[src/rtl/demux_5_hs_pkg.sv]
// Shared definitions for the 5-lane demultiplexer; the lane encoding matches the
// 5-input result selector so both ends of the bus agree.
package demux_5_hs_pkg;

  localparam int unsigned DW_DEFAULT = 32;
  localparam int unsigned NUM_LANES  = 5;

  localparam logic [2:0] LANE1    = 3'd0;
  localparam logic [2:0] LANE2    = 3'd1;
  localparam logic [2:0] LANE3    = 3'd2;
  localparam logic [2:0] LANE4    = 3'd3;
  localparam logic [2:0] LANE5    = 3'd4;
  localparam logic [2:0] LANE_MAX = 3'd4;

  typedef enum logic {StEmpty, StHold} state_e;

  // Illegal codes map to no lane at all.
  function automatic logic [NUM_LANES-1:0] lane_onehot(input logic [2:0] sel);
    logic [NUM_LANES-1:0] oh;
    oh = '0;
    case (sel)
      LANE1:   oh = 5'b00001;
      LANE2:   oh = 5'b00010;
      LANE3:   oh = 5'b00100;
      LANE4:   oh = 5'b01000;
      LANE5:   oh = 5'b10000;
      default: oh = '0;
    endcase
    return oh;
  endfunction

endpackage

[src/rtl/demux_5_hs_sat_counter.sv]
// Saturating up-counter with asynchronous active-low clear; used for the drop count.
module demux_5_hs_sat_counter #(
  parameter int unsigned CNT_W = 8
) (
  input  logic             clk,
  input  logic             rst_n,
  input  logic             inc,
  output logic [CNT_W-1:0] cnt
);

  logic [CNT_W-1:0] cnt_q;

  always_ff @(posedge clk or negedge rst_n) begin
    if (!rst_n) begin
      cnt_q <= '0;
    end else if (inc && (cnt_q != '1)) begin
      cnt_q <= cnt_q + CNT_W'(1);
    end
  end

  assign cnt = cnt_q;

endmodule

[src/rtl/demux_5_hs.sv]
// Registered 1-to-5 demultiplexer with valid/ready on the input and each lane.
// Single-entry skid-free pipeline: one word per cycle while the target lane is ready.
module demux_5_hs
  import demux_5_hs_pkg::*;
#(
  parameter int unsigned DW    = DW_DEFAULT,
  parameter int unsigned CNT_W = 8
) (
  input  logic                 clk,
  input  logic                 rst_n,
  input  logic                 in_valid,
  output logic                 in_ready,
  input  logic [DW-1:0]        in_data,
  input  logic [2:0]           in_choose,
  output logic [DW-1:0]        z1,
  output logic [DW-1:0]        z2,
  output logic [DW-1:0]        z3,
  output logic [DW-1:0]        z4,
  output logic [DW-1:0]        z5,
  output logic [NUM_LANES-1:0] out_valid,
  input  logic [NUM_LANES-1:0] out_ready,
  output logic                 err,
  output logic [CNT_W-1:0]     drop_cnt
);

  state_e               state_q, state_d;
  logic [2:0]           sel_q, sel_d;
  logic [DW-1:0]        z_q [NUM_LANES];
  logic                 err_q;

  logic                 full;
  logic [NUM_LANES-1:0] sel_oh;
  logic [NUM_LANES-1:0] in_oh;
  logic                 sel_ready;
  logic                 accept;
  logic                 acc_legal;
  logic                 acc_illegal;
  logic                 deliver;

  assign full        = (state_q == StHold);
  assign sel_oh      = lane_onehot(sel_q);
  assign in_oh       = lane_onehot(in_choose);
  // Ready bits of lanes other than the held one are deliberately ignored.
  assign sel_ready   = |(out_ready & sel_oh);
  assign in_ready    = !full || sel_ready;
  assign accept      = in_valid && in_ready;
  assign acc_legal   = accept && (in_choose <= LANE_MAX);
  assign acc_illegal = accept && (in_choose > LANE_MAX);
  assign deliver     = full && sel_ready;

  // An illegal accept while full implies delivery, so it always falls to StEmpty.
  always_comb begin
    state_d = state_q;
    sel_d   = sel_q;
    if (acc_legal) begin
      state_d = StHold;
      sel_d   = in_choose;
    end else if (deliver) begin
      state_d = StEmpty;
    end
  end

  always_ff @(posedge clk or negedge rst_n) begin
    if (!rst_n) begin
      state_q <= StEmpty;
      sel_q   <= '0;
      err_q   <= 1'b0;
    end else begin
      state_q <= state_d;
      sel_q   <= sel_d;
      err_q   <= acc_illegal;
    end
  end

  always_ff @(posedge clk or negedge rst_n) begin
    if (!rst_n) begin
      for (int i = 0; i < NUM_LANES; i++) z_q[i] <= '0;
    end else begin
      for (int i = 0; i < NUM_LANES; i++) begin
        if (acc_legal && in_oh[i]) z_q[i] <= in_data;
      end
    end
  end

  demux_5_hs_sat_counter #(
    .CNT_W(CNT_W)
  ) u_drop_cnt (
    .clk  (clk),
    .rst_n(rst_n),
    .inc  (acc_illegal),
    .cnt  (drop_cnt)
  );

  assign out_valid = full ? sel_oh : '0;
  assign err       = err_q;
  assign z1        = z_q[0];
  assign z2        = z_q[1];
  assign z3        = z_q[2];
  assign z4        = z_q[3];
  assign z5        = z_q[4];

endmodule

[config.mk]
export PLATFORM = asap7
export DESIGN_NAME = demux_5_hs
export DESIGN_NICKNAME = d
export VERILOG_FILES = /design/src/rtl/demux_5_hs_pkg.sv /design/src/rtl/demux_5_hs_sat_counter.sv /design/src/rtl/demux_5_hs.sv
export SDC_FILE = /design/constraint.sdc
export NUM_CORES = 1
export LEC_CHECK = 0
export BUFFER_PORTS_ARGS = -buffer_cell BUFx4_ASAP7_75t_R
export CAP_MARGIN = 0
export CORE_ASPECT_RATIO = 2
export CORE_MARGIN = 2
export CORE_UTILIZATION = 52
export CORNER = BC
export CTS_BUF_LIST = BUFx4_ASAP7_75t_R
export CTS_CLUSTER_DIAMETER = 8
export DETAILED_ROUTE_END_ITERATION = 10
export MAX_ROUTING_LAYER = M5
export PLACE_DENSITY = 0.83
export SYNTH_ARGS = -nofsm -noshare
export SYNTH_HDL_FRONTEND = slang
export SYNTH_SLANG_ARGS = --single-unit
export TNS_END_PERCENT = 50
[constraint.sdc]
# times in ps, capacitances in fF
create_clock -name clk -period 310 [get_ports clk]
set_input_delay 31 -clock clk [delete_from_list [all_inputs] [get_ports clk]]
set_output_delay 31 -clock clk [all_outputs]
set_load 3 [all_outputs]
After elaboration in Yosys (flattened, before gate mapping)
Index checks and enable logic that the tools add are counted.
{"block": "word_totals", "ff_bits": 173, "input_bits": 43, "out_inout_bits": 175, "wordCells": 43}
{"block": "classes", "addsub": 1, "magnitude_cmp": 2, "eq_ne": 9, "n_mux": 5, "bitwise_logic": 1, "reduce_logical": 16}
{"op": "one-hot mux 5 bit (5 select lines)", "n": 2}
{"op": "equality test 3 x 2 -> 1 bit, second input constant", "n": 4}
{"op": "logical AND 1 bit", "n": 10}
{"op": "adder 8 x 1 -> 8 bit, second input constant", "n": 1}
{"op": "!= test 8 bit, second input constant", "n": 1}
{"op": "equality test 3 x 1 -> 1 bit, second input constant", "n": 2}
{"op": "equality test 3 bit, second input constant", "n": 2}
{"op": "zero test 3 bit", "n": 2}
{"op": "AND 5 bit", "n": 1}
{"op": "two-way mux 5 bit", "n": 1}
{"op": "OR reduction 5 bit", "n": 1}
{"op": "greater-than comparator 3 bit, second input constant", "n": 1}
{"op": "less-or-equal comparator 3 bit, second input constant", "n": 1}
{"op": "two-way mux 1 bit", "n": 2}
{"op": "nonzero test 2 bit", "n": 1}
{"op": "zero test 1 bit", "n": 1}
{"op": "logical OR 1 bit", "n": 1}

Depth between registers and ports, before layout
Gate-level depths: netlist of the first run.
{"block": "depth", "depth_word": 8, "mapped_depth": 9, "ltp_nobuf": 6}

Hierarchy
From an unflattened synthesis of the first run, not the netlist that was laid out.
{"block": "unflattened", "cells_unflattened": 772, "area_unflattened_um2": 113.330}
{"mod": "demux_5_hs", "instances": 1, "cells_per_inst": 733, "area_each_um2": 107.425, "seq_area_each_um2": 62.548}
{"mod": "demux_5_hs_sat_counter", "instances": 1, "cells_per_inst": 39, "area_each_um2": 5.905, "seq_area_each_um2": 3.033}

Worst setup path before layout of the first run
No wires, ideal clock.
{"block": "synth_path", "path_kind": "flip-flop to flip-flop", "startpoint": "reg sel_q[1]", "endpoint": "reg z_q (netlist bit z5[22])", "setup_ps": 14.6, "t_arrival_ps": 202.0, "required_time_ps": 295.4, "path_slack_ps": 93.4, "stages_incl_launch_ff": 10, "path_buffers": 3, "period_less_slack_ps": 216.6, "cell_sequence": "DFFASRHQNx1 > BUFx6f > NAND2x1 > OA211x2 > OR3x2 > AO21x1 > BUFx3 > BUFx6f > NAND2x1 > OA21x2"}
{"block": "synth_between", "elab_chain_len": 8, "word_cells_on_any_way": 12, "classes_between": "eq/ne (4); mux (1); bitwise (1); reduce/logical (6)"}
{"element": "from (decl)", "line": "demux_5_hs.sv:27", "rtl": "logic [2:0] sel_q, sel_d;"}
{"element": "from (signal assigned)", "line": "demux_5_hs.sv:70", "rtl": "sel_q <= sel_d;"}
{"element": "equality test 3 bit (tied with other cells)", "line": "demux_5_hs_pkg.sv:21", "rtl": "case (sel)"}
{"element": "one-hot mux 5 bit (5 select lines) (*)", "line": "demux_5_hs_pkg.sv:21"}
{"element": "AND 5 bit (*)", "line": "demux_5_hs.sv:44", "rtl": "assign sel_ready = |(out_ready & sel_oh);"}
{"element": "OR reduction 5 bit (*)", "line": "demux_5_hs.sv:44"}
{"element": "logical OR 1 bit (*)", "line": "demux_5_hs.sv:45", "rtl": "assign in_ready = !full || sel_ready;"}
{"element": "logical AND 1 bit (*)", "line": "demux_5_hs.sv:46", "rtl": "assign accept = in_valid && in_ready;"}
{"element": "logical AND 1 bit (*)", "line": "demux_5_hs.sv:47", "rtl": "assign acc_legal = accept && (in_choose <= LANE_MAX);"}
{"element": "logical AND 1 bit (*)", "line": "demux_5_hs.sv:80", "rtl": "if (acc_legal && in_oh[i]) z_q[i] <= in_data;"}
{"element": "to (signal, indexed assignment)", "line": "demux_5_hs.sv:80"}
{"element": "to (decl)", "line": "demux_5_hs.sv:28", "rtl": "logic [DW-1:0] z_q [NUM_LANES];"}
Mark *: on every way between the ends. The rest lies on a longest branch, timed or not.
A chain may end at the register's enable or synchronous reset.

Final worst setup path of the first run
{"block": "layout_path", "startpoint": "reg sel_q[0]", "endpoint": "out in_ready"}
{"block": "layout_between", "elab_chain_len": 5, "word_cells_on_any_way": 9, "classes_between": "eq/ne (4); mux (1); bitwise (1); reduce/logical (3)"}
{"element": "equality test 3 bit (tied with other cells)", "line": "demux_5_hs_pkg.sv:21"}
{"element": "one-hot mux 5 bit (5 select lines) (*)", "line": "demux_5_hs_pkg.sv:21"}
{"element": "AND 5 bit (*)", "line": "demux_5_hs.sv:44"}
{"element": "OR reduction 5 bit (*)", "line": "demux_5_hs.sv:44"}
{"element": "logical OR 1 bit (*)", "line": "demux_5_hs.sv:45"}
{"element": "to (decl)", "line": "demux_5_hs.sv:12", "rtl": "output logic in_ready,"}
Marks and branches as above.

==> results of run 1 <==
[final cells by class]
class | count | area [sq um] | share of cell area (%)
Clock inverter | 13 | 0.962 | 0.633
Clock buffer | 19 | 1.94 | 1.28
Multi-Input combinational cell | 379 | 36.8 | 24.2
Tap cell | 152 | 4.43 | 2.92
Tie cell | 173 | 7.57 | 4.98
Inverter | 180 | 7.87 | 5.18
Sequential cell | 173 | 65.6 | 43.2
Timing Repair Buffer | 272 | 26.8 | 17.6
[per-stage QoR]
stage | instance area (sq um) | total power (uW)
3_3_place_gp | 146 | 802
2_1_floorplan | 122 | 750
4_1_cts | 152 | 1260
6_report | 152 | 1260
5_1_grt | 152 | 1290
3_5_place_dp | 146 | 802
[worst paths after layout]
| check | start | end | slack [ps] | depth (start not counted) |
|---|---|---|---|---|
| max | sel_q[0] | in_ready | 33 | 4 |
| min | in_data[14] | z1[14] | 6 | 3 |
| max reg2reg | sel_q[0] | z4[18] | 35 | 6 |
| min reg2reg | sel_q[2] | sel_q[2] | 44 | 1 |
| max in group asynchronous | rst_n | z1[9] | 157 | 5 |
| min in group asynchronous | rst_n | z5[24] | 17 | 4 |
[kinds of logic (layout without fill, tap and decap cells)]
logic type | count (synthesis) | after routing | synth area share, %
xor+xnor | 6 | 6 | 0.895
other cells | 1 | 173 | 0.0384
compound gates | 176 | 176 | 15.8
simple gates | 197 | 197 | 15.5
buf+inv | 219 | 484 | 10.3
flops | 173 | 173 | 57.5
[power by group through the flow]
stage                     Sequential [uW]  Clock, uW  Combinational, uW
final                                 705        464               86.6
after global routing                  705        491               92.2
after CTS                             705        468               85.3
after detailed placement              727          0               74.6
after global placement                727          0               74.6
after floorplan                       727          0               23.9
[synthesized netlist by cell type, drive strengths merged]
master	instances	area, sq um
AO21	7	0.612
OAI21	4	0.467
AND5	1	0.117
OAI22	1	0.146
OR5	1	0.117
TIEHI	1	0.0437
AND4	5	0.510
OR4	7	0.714
OR3	9	0.816
OA21	161	16.4
OR2	1	0.0875
DFFASRHQN	173	65.6
BUF	39	3.82
OA211	1	0.117
NOR3	1	0.292
NOR2	3	0.262
AND2	1	0.0875
XNOR2	6	1.02
AND3	4	0.350
INV	180	7.87
NAND2	164	14.3
AOI21	2	0.233
[sequential cells by signal, summed over array words and instances, names as in the netlist]
| register | cells |
|---|---|
| err | 1 |
| full | 1 |
| sel_q | 3 |
| u_drop_cnt.cnt | 8 |
| z1 | 32 |
| z2 | 32 |
| z3 | 32 |
| z4 | 32 |
| z5 | 32 |
[routing by layer]
metal | share of wire (%) | global-route usage (%) | wire length, um | up-vias
M6 | 0 | - | 0 | 0
M1 | - | - | - | 2996
M4 | 11 | 4.09 | 308 | 140
M7 | 0 | - | 0 | -
M3 | 51 | 19.8 | 1410 | 603
M2 | 33 | 18.1 | 899 | 4418
M5 | 4.5 | 2.96 | 124 | 0
[worst min-delay path, stage by stage]
cell	delay [ps]
BUFx2	10
BUFx4	19
OA21x2	17
==> results.toml, run 1 <==
[setup_path]
cp.required_ps = 279
crit_fanout = 9
crit_buf_inv = 1
slowest_stage = "DFFASRHQNx1"
arrival_ps = 246
crit_type = "reg2out"
crit_path_end_kind = "primary output"
cp_top_family = "flip-flops"
path_cells = "OA211x2 -> OR3x2 -> NAND2x1 -> BUFx4"
crit_path_start_kind = "flip-flop"
cpPeakStageDelay_ps = 65

[timing]
hold_viol = 0
tightest_slew_ps = 246
setup_viol = 0
drv_slew = 0
fin_crit_sh_pct = 89.4
slew_headroom_pct = 23.1
worst_hold_slack_ps = 5.74
max_freq_ghz = 3.61
setup_ws_ps = 32.8
finalClockSkew_ps = 4.04
setup_tns_ps = 0
fin_crit_ps = 277
grt_setup_unrepaired = "false"

[pwr]
vdd_drop_max_v = 0.00416
power_frac_seq_pct = 56.2
p_int_uw = 900
p_switching_uw = 355
power_frac_clock_pct = 36.9
p_leak_uw = 0.112
swShare_pct = 28.3
power.density_mw_per_mm2 = 8260
combPwrFrac_pct = 6.9

[cts]
clock-sinks = 173
htree_levels = 4
clockBufferDepth = 2
cts.reportedPaths.clkPinSlew_ps = 20
cts_resized = 0
cts_setup_buffers = 0
cts_buffers = 17
cts_root_buf = "BUFx4"
cts_hold_buf = 38
clk_latency_ps = 57
cts_tree = "built"

[drt]
dr.pass1.iters = 4
drt_iter0_drc = 151
wire_per_inst_um = 2.02
route.vias.total = 8157
routed_via_density = 5.99
drt_wl_total_um = 2740
drc = 0
ant_nets = 0

[floorplan]
core-area_sq_um = 213
die_area_sq_um = 361
io-pin-count = 218
die_y_um = 24.9
rows = 76
start_util_pct = 53.6
die_w_um = 14.5

[final_layout]
instances_no_fill = 1361
fin_nets = 1239
layout-drive-gt1-share_pct = 39.5
fin_util_pct = 71.4
fillCellCount = 1057
antenna_cells = 0
layout_common_cells = "BUFx4 (236), INVx1 (180), DFFASRHQNx1 (173), TIEHIx1 (173), NAND2x1 (164)"
final_common_cell = "BUFx4"
area_growth_pct = 33.2

[hold_path]
min_path_type = "in2reg"

[synthesis]
netlist_area_sq_um = 114
ys_seq_elements = 173
synth_cell_types = 27
ys_warn_count = 1
synth-seq-area-share_pct = 57.5
postSynthCellCount = 772
syn-mean-instance-area_sq_um = 0.148

[global_routing]
grt_pass1_wl_um = 4220
grt_usage_pct = 12.0
grt-ovfl-total = 0
grt_pass1_vias = 7647
grt_max_degree = 78

[place]
dp.final_hpwl_um = 2120
post-place-ws_ps = 48.0
placedCellCount = 1289
globalplace.congestion = 0.643
port_buffers = 217

[run_status]
status = "finished clean"

[flow_run]
maxCapViolCount = 0
Note: power is estimated with default switching activity, not from simulation.
==> run 2, diff against run 1 <==
--- a/config.mk
+++ b/config.mk
@@ -14,3 +14,2 @@
 export CTS_BUF_LIST = BUFx4_ASAP7_75t_R
-export CTS_CLUSTER_DIAMETER = 8
 export DETAILED_ROUTE_END_ITERATION = 10
==> constraint.sdc (replaced) <==
# times in ps, capacitances in fF
create_clock -name clk -period 310 [get_ports clk]
set_input_delay 93 -clock clk [delete_from_list [all_inputs] [get_ports clk]]
set_output_delay 93 -clock clk [all_outputs]
set_load 3 [all_outputs]
==> run 2 against run 1 <==
  * Die area did not move
  * Design area fell by 0.83%
  * Global-route usage fell by 0.28 points
  * Largest power group unchanged
==> results.toml, run 2 (synthesis results as in run 1) <==
[drt]
route.vias.total = 7922
wire_per_inst_um = 2.00
dr.pass1.iters = 4
routed_via_density = 5.94
drt_iter0_drc = 166
drc = 0
drt_wl_total_um = 2670
ant_nets = 0

[floorplan]
rows = 76
die_area_sq_um = 361
die_w_um = 14.5
start_util_pct = 53.6
io-pin-count = 218
core-area_sq_um = 213
die_y_um = 24.9

[final_layout]
multi_input_area_sq_um = 36.9
layout_common_cells = "BUFx4 (235), INVx1 (180), DFFASRHQNx1 (173), TIEHIx1 (173), NAND2x1 (163)"
regArea_sq_um = 65.6
layout-drive-gt1-share_pct = 38.2
fillCellCount = 1108
instances_no_fill = 1334
antenna_cells = 0
final_common_cell = "BUFx4"
fin_nets = 1212
area_growth_pct = 32.1

[timing]
setup_tns_ps = 0
finalClockSkew_ps = 4.40
setup_viol = 0
max_freq_ghz = 3.32
drv_slew = 0
tightest_slew_ps = 111
fin_crit_sh_pct = 97.3
grt_setup_unrepaired = "false"
hold_viol = 0
fin_crit_ps = 302
slew_headroom_pct = 65.3

[global_routing]
grt_usage_pct = 11.7
grt-ovfl-total = 0
grt_pass1_vias = 7335
grt_pass1_wl_um = 4120
grt_max_degree = 47

[pwr]
vdd_drop_max_v = 0.00429
p_leak_uw = 0.113
power.density_mw_per_mm2 = 8240

[cts]
cts_root_buf = "BUFx4"
htree_levels = 4
cts_tree = "built"
cts_hold_buf = 0
clock-sinks = 173
clk_latency_ps = 58
cts.reportedPaths.clkPinSlew_ps = 21
cts_buffers = 17
clockBufferDepth = 2

[place]
port_buffers = 217
globalplace.congestion = 0.671
dp.final_hpwl_um = 2070
placedCellCount = 1293

[flow_run]
maxCapViolCount = 0

[setup_path]
crit_type = "reg2out"
rr_worst_depth = 9
cp.required_ps = 217
crit_path_start_kind = "flip-flop"
arrival_ps = 209
crit_fanout = 5
crit_path_end_kind = "primary output"

[hold_path]
min_path_type = "in2async"

[run_status]
status = "finished clean"
==> run 2: cell count changes in the layout (fill, tap and decap cells not counted), sizes merged <==
cell  before  now
BUF      291  264
==> run 2: metrics by stage <==
step | util [%] | setup slack (ps) | area (sq um) | total power (uW) | hold WS, ps
after floorplan | - | 39.8 | 122 | 750 | 40.7
after global placement | 69.0 | 10.4 | 147 | 801 | 44.3
after detailed placement | 69.0 | 9.68 | 147 | 801 | 44.9
after CTS | 70.7 | 3.72 | 150 | 1250 | 42.5
after global routing | 70.8 | 0.0520 | 151 | 1280 | 38.8
final | 70.8 | 8.47 | 151 | 1240 | 40.5
==> run 2: path summary, 6_finish.rpt <==
path | from | end | slack [ps]
max | sel_q[1] | in_ready | 8
max in group asynchronous | rst_n | z2[8] | 182
min in group clk | u_drop_cnt.cnt[6] | u_drop_cnt.cnt[6] | 46
max reg2reg | sel_q[1] | z3[8] | 57
min reg2reg | u_drop_cnt.cnt[6] | u_drop_cnt.cnt[6] | 46
min | rst_n | u_drop_cnt.cnt[3] | 40
==> run 2: area by class of cell <==
class,instances,share of cell area [%]
sequential,173,43.5
clock inverter,13,0.639
multi-input combinational,379,24.5
timing repair buffer,245,16.9
tie,173,5.02
clock buffer,19,1.29
tap,152,2.94
inverter,180,5.22
==> run 2: what timing repair did <==
item,in CTS,in global routing
setup endpoints to repair,1,1
gates resized for setup,0,2
setup buffers,6,2
pin swaps,1,2
gates cloned,0,1
==> run 2: power by group <==
part | internal, uW | total (uW) | switching (uW)
clock network | 166 | 463 | 297
logic | 20.6 | 75.2 | 54.5
registers | 704 | 704 | 0
==> run 2: worst max-delay path, stage by stage, from the launching register on <==
cell and delay (ps):
DFFASRHQNx1 47, BUFx6f 17, NAND2x1 6, OA211x2 25, OR3x2 28, NAND2x2 11, BUFx4f 15
==> run 2: metal layers <==
layer / track usage (%) / part of all wire [%] / vias up / routed length (um)
M5: 3.18 / 5.1 / 0 / 135
M6: - / 0 / 0 / 0
M4: 4.33 / 11 / 124 / 304
M7: - / 0 / - / 0
M3: 18.5 / 50 / 529 / 1330
M2: 18.2 / 34 / 4328 / 895
M1: - / - / 2941 / -
==> run 3, diff against run 2 <==
ABC_AREA = 1   (was unset)
CAP_MARGIN = unset   (was 0)
PLACE_DENSITY = 0.78   (was 0.83)
==> run 3 against run 2 <==
  * Maximum frequency up 1.0%
  * Flip-flop and latch count stayed put
  * Clock-buffer cell count unchanged
  * Total power grew to 3.8 times the previous value
==> results.toml, run 3 <==
[run_status]
status = "finished clean"

[setup_path]
crit_type = "reg2out"
arrival_ps = 206
crit_buf_inv = 2
rr_worst_depth = 9
worst-path-stages = 7
rrSetupSlack_ps = 44
r2r_start = "sel_q[2]"
cp_top_family = "simple AND/OR/NAND/NOR gates"
crit_path_end_kind = "primary output"
path_cells = "BUFx6f -> AND2x4 -> NAND2x2 -> OAI21x1 -> NOR2x2 -> NAND2x1 -> BUFx4f"
crit_path_start_kind = "flip-flop"
cp.required_ps = 217
cpPeakStageDelay_ps = 44
crit_end = "in_ready"
crit_fanout = 9
crit_start = "sel_q[1]"
r2r-end = "z4[24]"
slowest_stage = "DFFASRHQNx1"

[timing]
slew_headroom_pct = 51.7
setup_ws_ps = 11.5
setup_tns_ps = 0
fin_crit_ps = 299
fin_crit_sh_pct = 96.3
grt_setup_unrepaired = "false"
worst_hold_slack_ps = 38.0
drv_slew = 0
finalClockSkew_ps = 3.63
hold_viol = 0
tightest_slew_ps = 154
max_freq_ghz = 3.35
setup_viol = 0

[cts]
clockBufferDepth = 2
cts_root_buf = "BUFx4"
clock-sinks = 173
cts_hold_buf = 0
cts.reportedPaths.clkPinSlew_ps = 20
clk_latency_ps = 57
htree_levels = 4
cts_buffers = 17
cts_tree = "built"

[global_routing]
grt_usage_pct = 11.3
grt_pass1_wl_um = 4350
grt-ovfl-total = 0
grt_max_degree = 53
grt_pass1_vias = 8024

[pwr]
swShare_pct = 41.2
p_switching_uw = 1960
vdd_drop_max_v = 0.0161
p_leak_uw = 0.0835
power_frac_seq_pct = 32.1
p_int_uw = 2790
combPwrFrac_pct = 58.2
power.density_mw_per_mm2 = 28400
power_frac_clock_pct = 9.7

[synthesis]
netlist_area_sq_um = 130
yosysMostFrequentCell = "INVx1"
synth_ff_type = "DFFASRHQNx1"
synth_top_cell_by_area = "DFFASRHQNx1"
postSynthCellCount = 827
synth-seq-area-share_pct = 50.3
synth_cell_types = 25
ys_warn_count = 1
synth.area.top_cells = "DFFASRHQNx1 (50%), OAI21x1 (15%), NAND2x2 (15%)"
synth_commonest_cells = "INVx1 (212), DFFASRHQNx1 (173), OAI21x1 (165)"
synth_async_sr_flop_share_pct = 100
yosys.area.top_type_share_pct = 50.3
syn-mean-instance-area_sq_um = 0.158
ys_seq_elements = 173

[floorplan]
io-pin-count = 218
die_area_sq_um = 401
die_y_um = 26.4
start_util_pct = 52.9
rows = 82
die_w_um = 15.2
core-area_sq_um = 246

[drt]
drt_iter0_drc = 136
ant_nets = 0
dr.pass1.iters = 4
route.vias.total = 8131
drt_wl_total_um = 2750
wire_per_inst_um = 1.93
routed_via_density = 5.69
drc = 0

[final_layout]
fin_util_pct = 68.0
regArea_sq_um = 65.6
area_growth_pct = 28.5
multi_input_area_sq_um = 49.2
fin_nets = 1294
fillCellCount = 1286
layout_common_cells = "BUFx4 (235), INVx1 (212), DFFASRHQNx1 (173), TIEHIx1 (173), OAI21x1 (165)"
instances_no_fill = 1428
layout-drive-gt1-share_pct = 35.5
final_common_cell = "BUFx4"
antenna_cells = 0

[flow_run]
maxCapViolCount = 0

[place]
placedCellCount = 1388
dp.final_hpwl_um = 2270
globalplace.congestion = 0.604
post-place-ws_ps = 20.7
port_buffers = 217

[hold_path]
min_path_type = "in2async"
## run 3: cell type report
class,instances,share of cell area (%)
Sequential cell,173,39.2
Tie cell,173,4.52
Clock buffer,19,1.16
Multi-Input combinational cell,403,29.4
Inverter,215,5.67
Tap cell,164,2.86
Clock inverter,13,0.548
Timing Repair Buffer,268,16.7
## run 3: stage by stage
stage               instance area [sq um]  total power (uW)
CTS                                   167              4780
global route                          167              4930
finish                                167              4750
floorplan                             138              3390
detailed placement                    164              4310
global placement                      164              4280
## run 3: power by group through the flow
stage / logic (uW) / registers (uW) / clock network [uW]
3_3_place_gp: 2710 / 1570 / 0
2_1_floorplan: 1850 / 1540 / 0
6_report: 2770 / 1520 / 462
3_5_place_dp: 2740 / 1570 / 0
4_1_cts: 2790 / 1530 / 469
5_1_grt: 2900 / 1540 / 493
## run 3: cell families after synthesis
group	Yosys count	share of synthesized area (%)
flip-flops	173	50.3
AND/OR/NAND/NOR	222	21.3
other	1	0.0335
XOR/XNOR	6	0.738
buffers and inverters	250	12.0
AO/OA/AOI/OAI	175	15.6
## run 3: how the worst min path moves through the flow
stage               slack (ps)  cells past startpoint  startpoint        to
global route                32                      1       rst_n    z4[19]
global placement            49                      3      z5[25]    z5[25]
CTS                         40                      1       rst_n    z4[20]
floorplan                   49                      2    sel_q[0]  sel_q[0]
finish                      38                      1       rst_n    z4[20]
detailed placement          49                      3       z5[8]     z5[8]
## run 3: per-layer routing
metal	routed length (um)	track usage [%]	up-vias
M1	-	-	3108
M2	869	16.1	4476
M3	1430	18.5	439
M4	325	4.80	108
M5	128	3.12	0
M6	0	-	0
M7	0	-	-
## run 3: timing repair
action,4_1_cts,5_1_grt
setup buffers,4,4
pin swaps,1,4
endpoints found under the setup margin,1,1
gates resized for setup,0,3
gates cloned,0,0
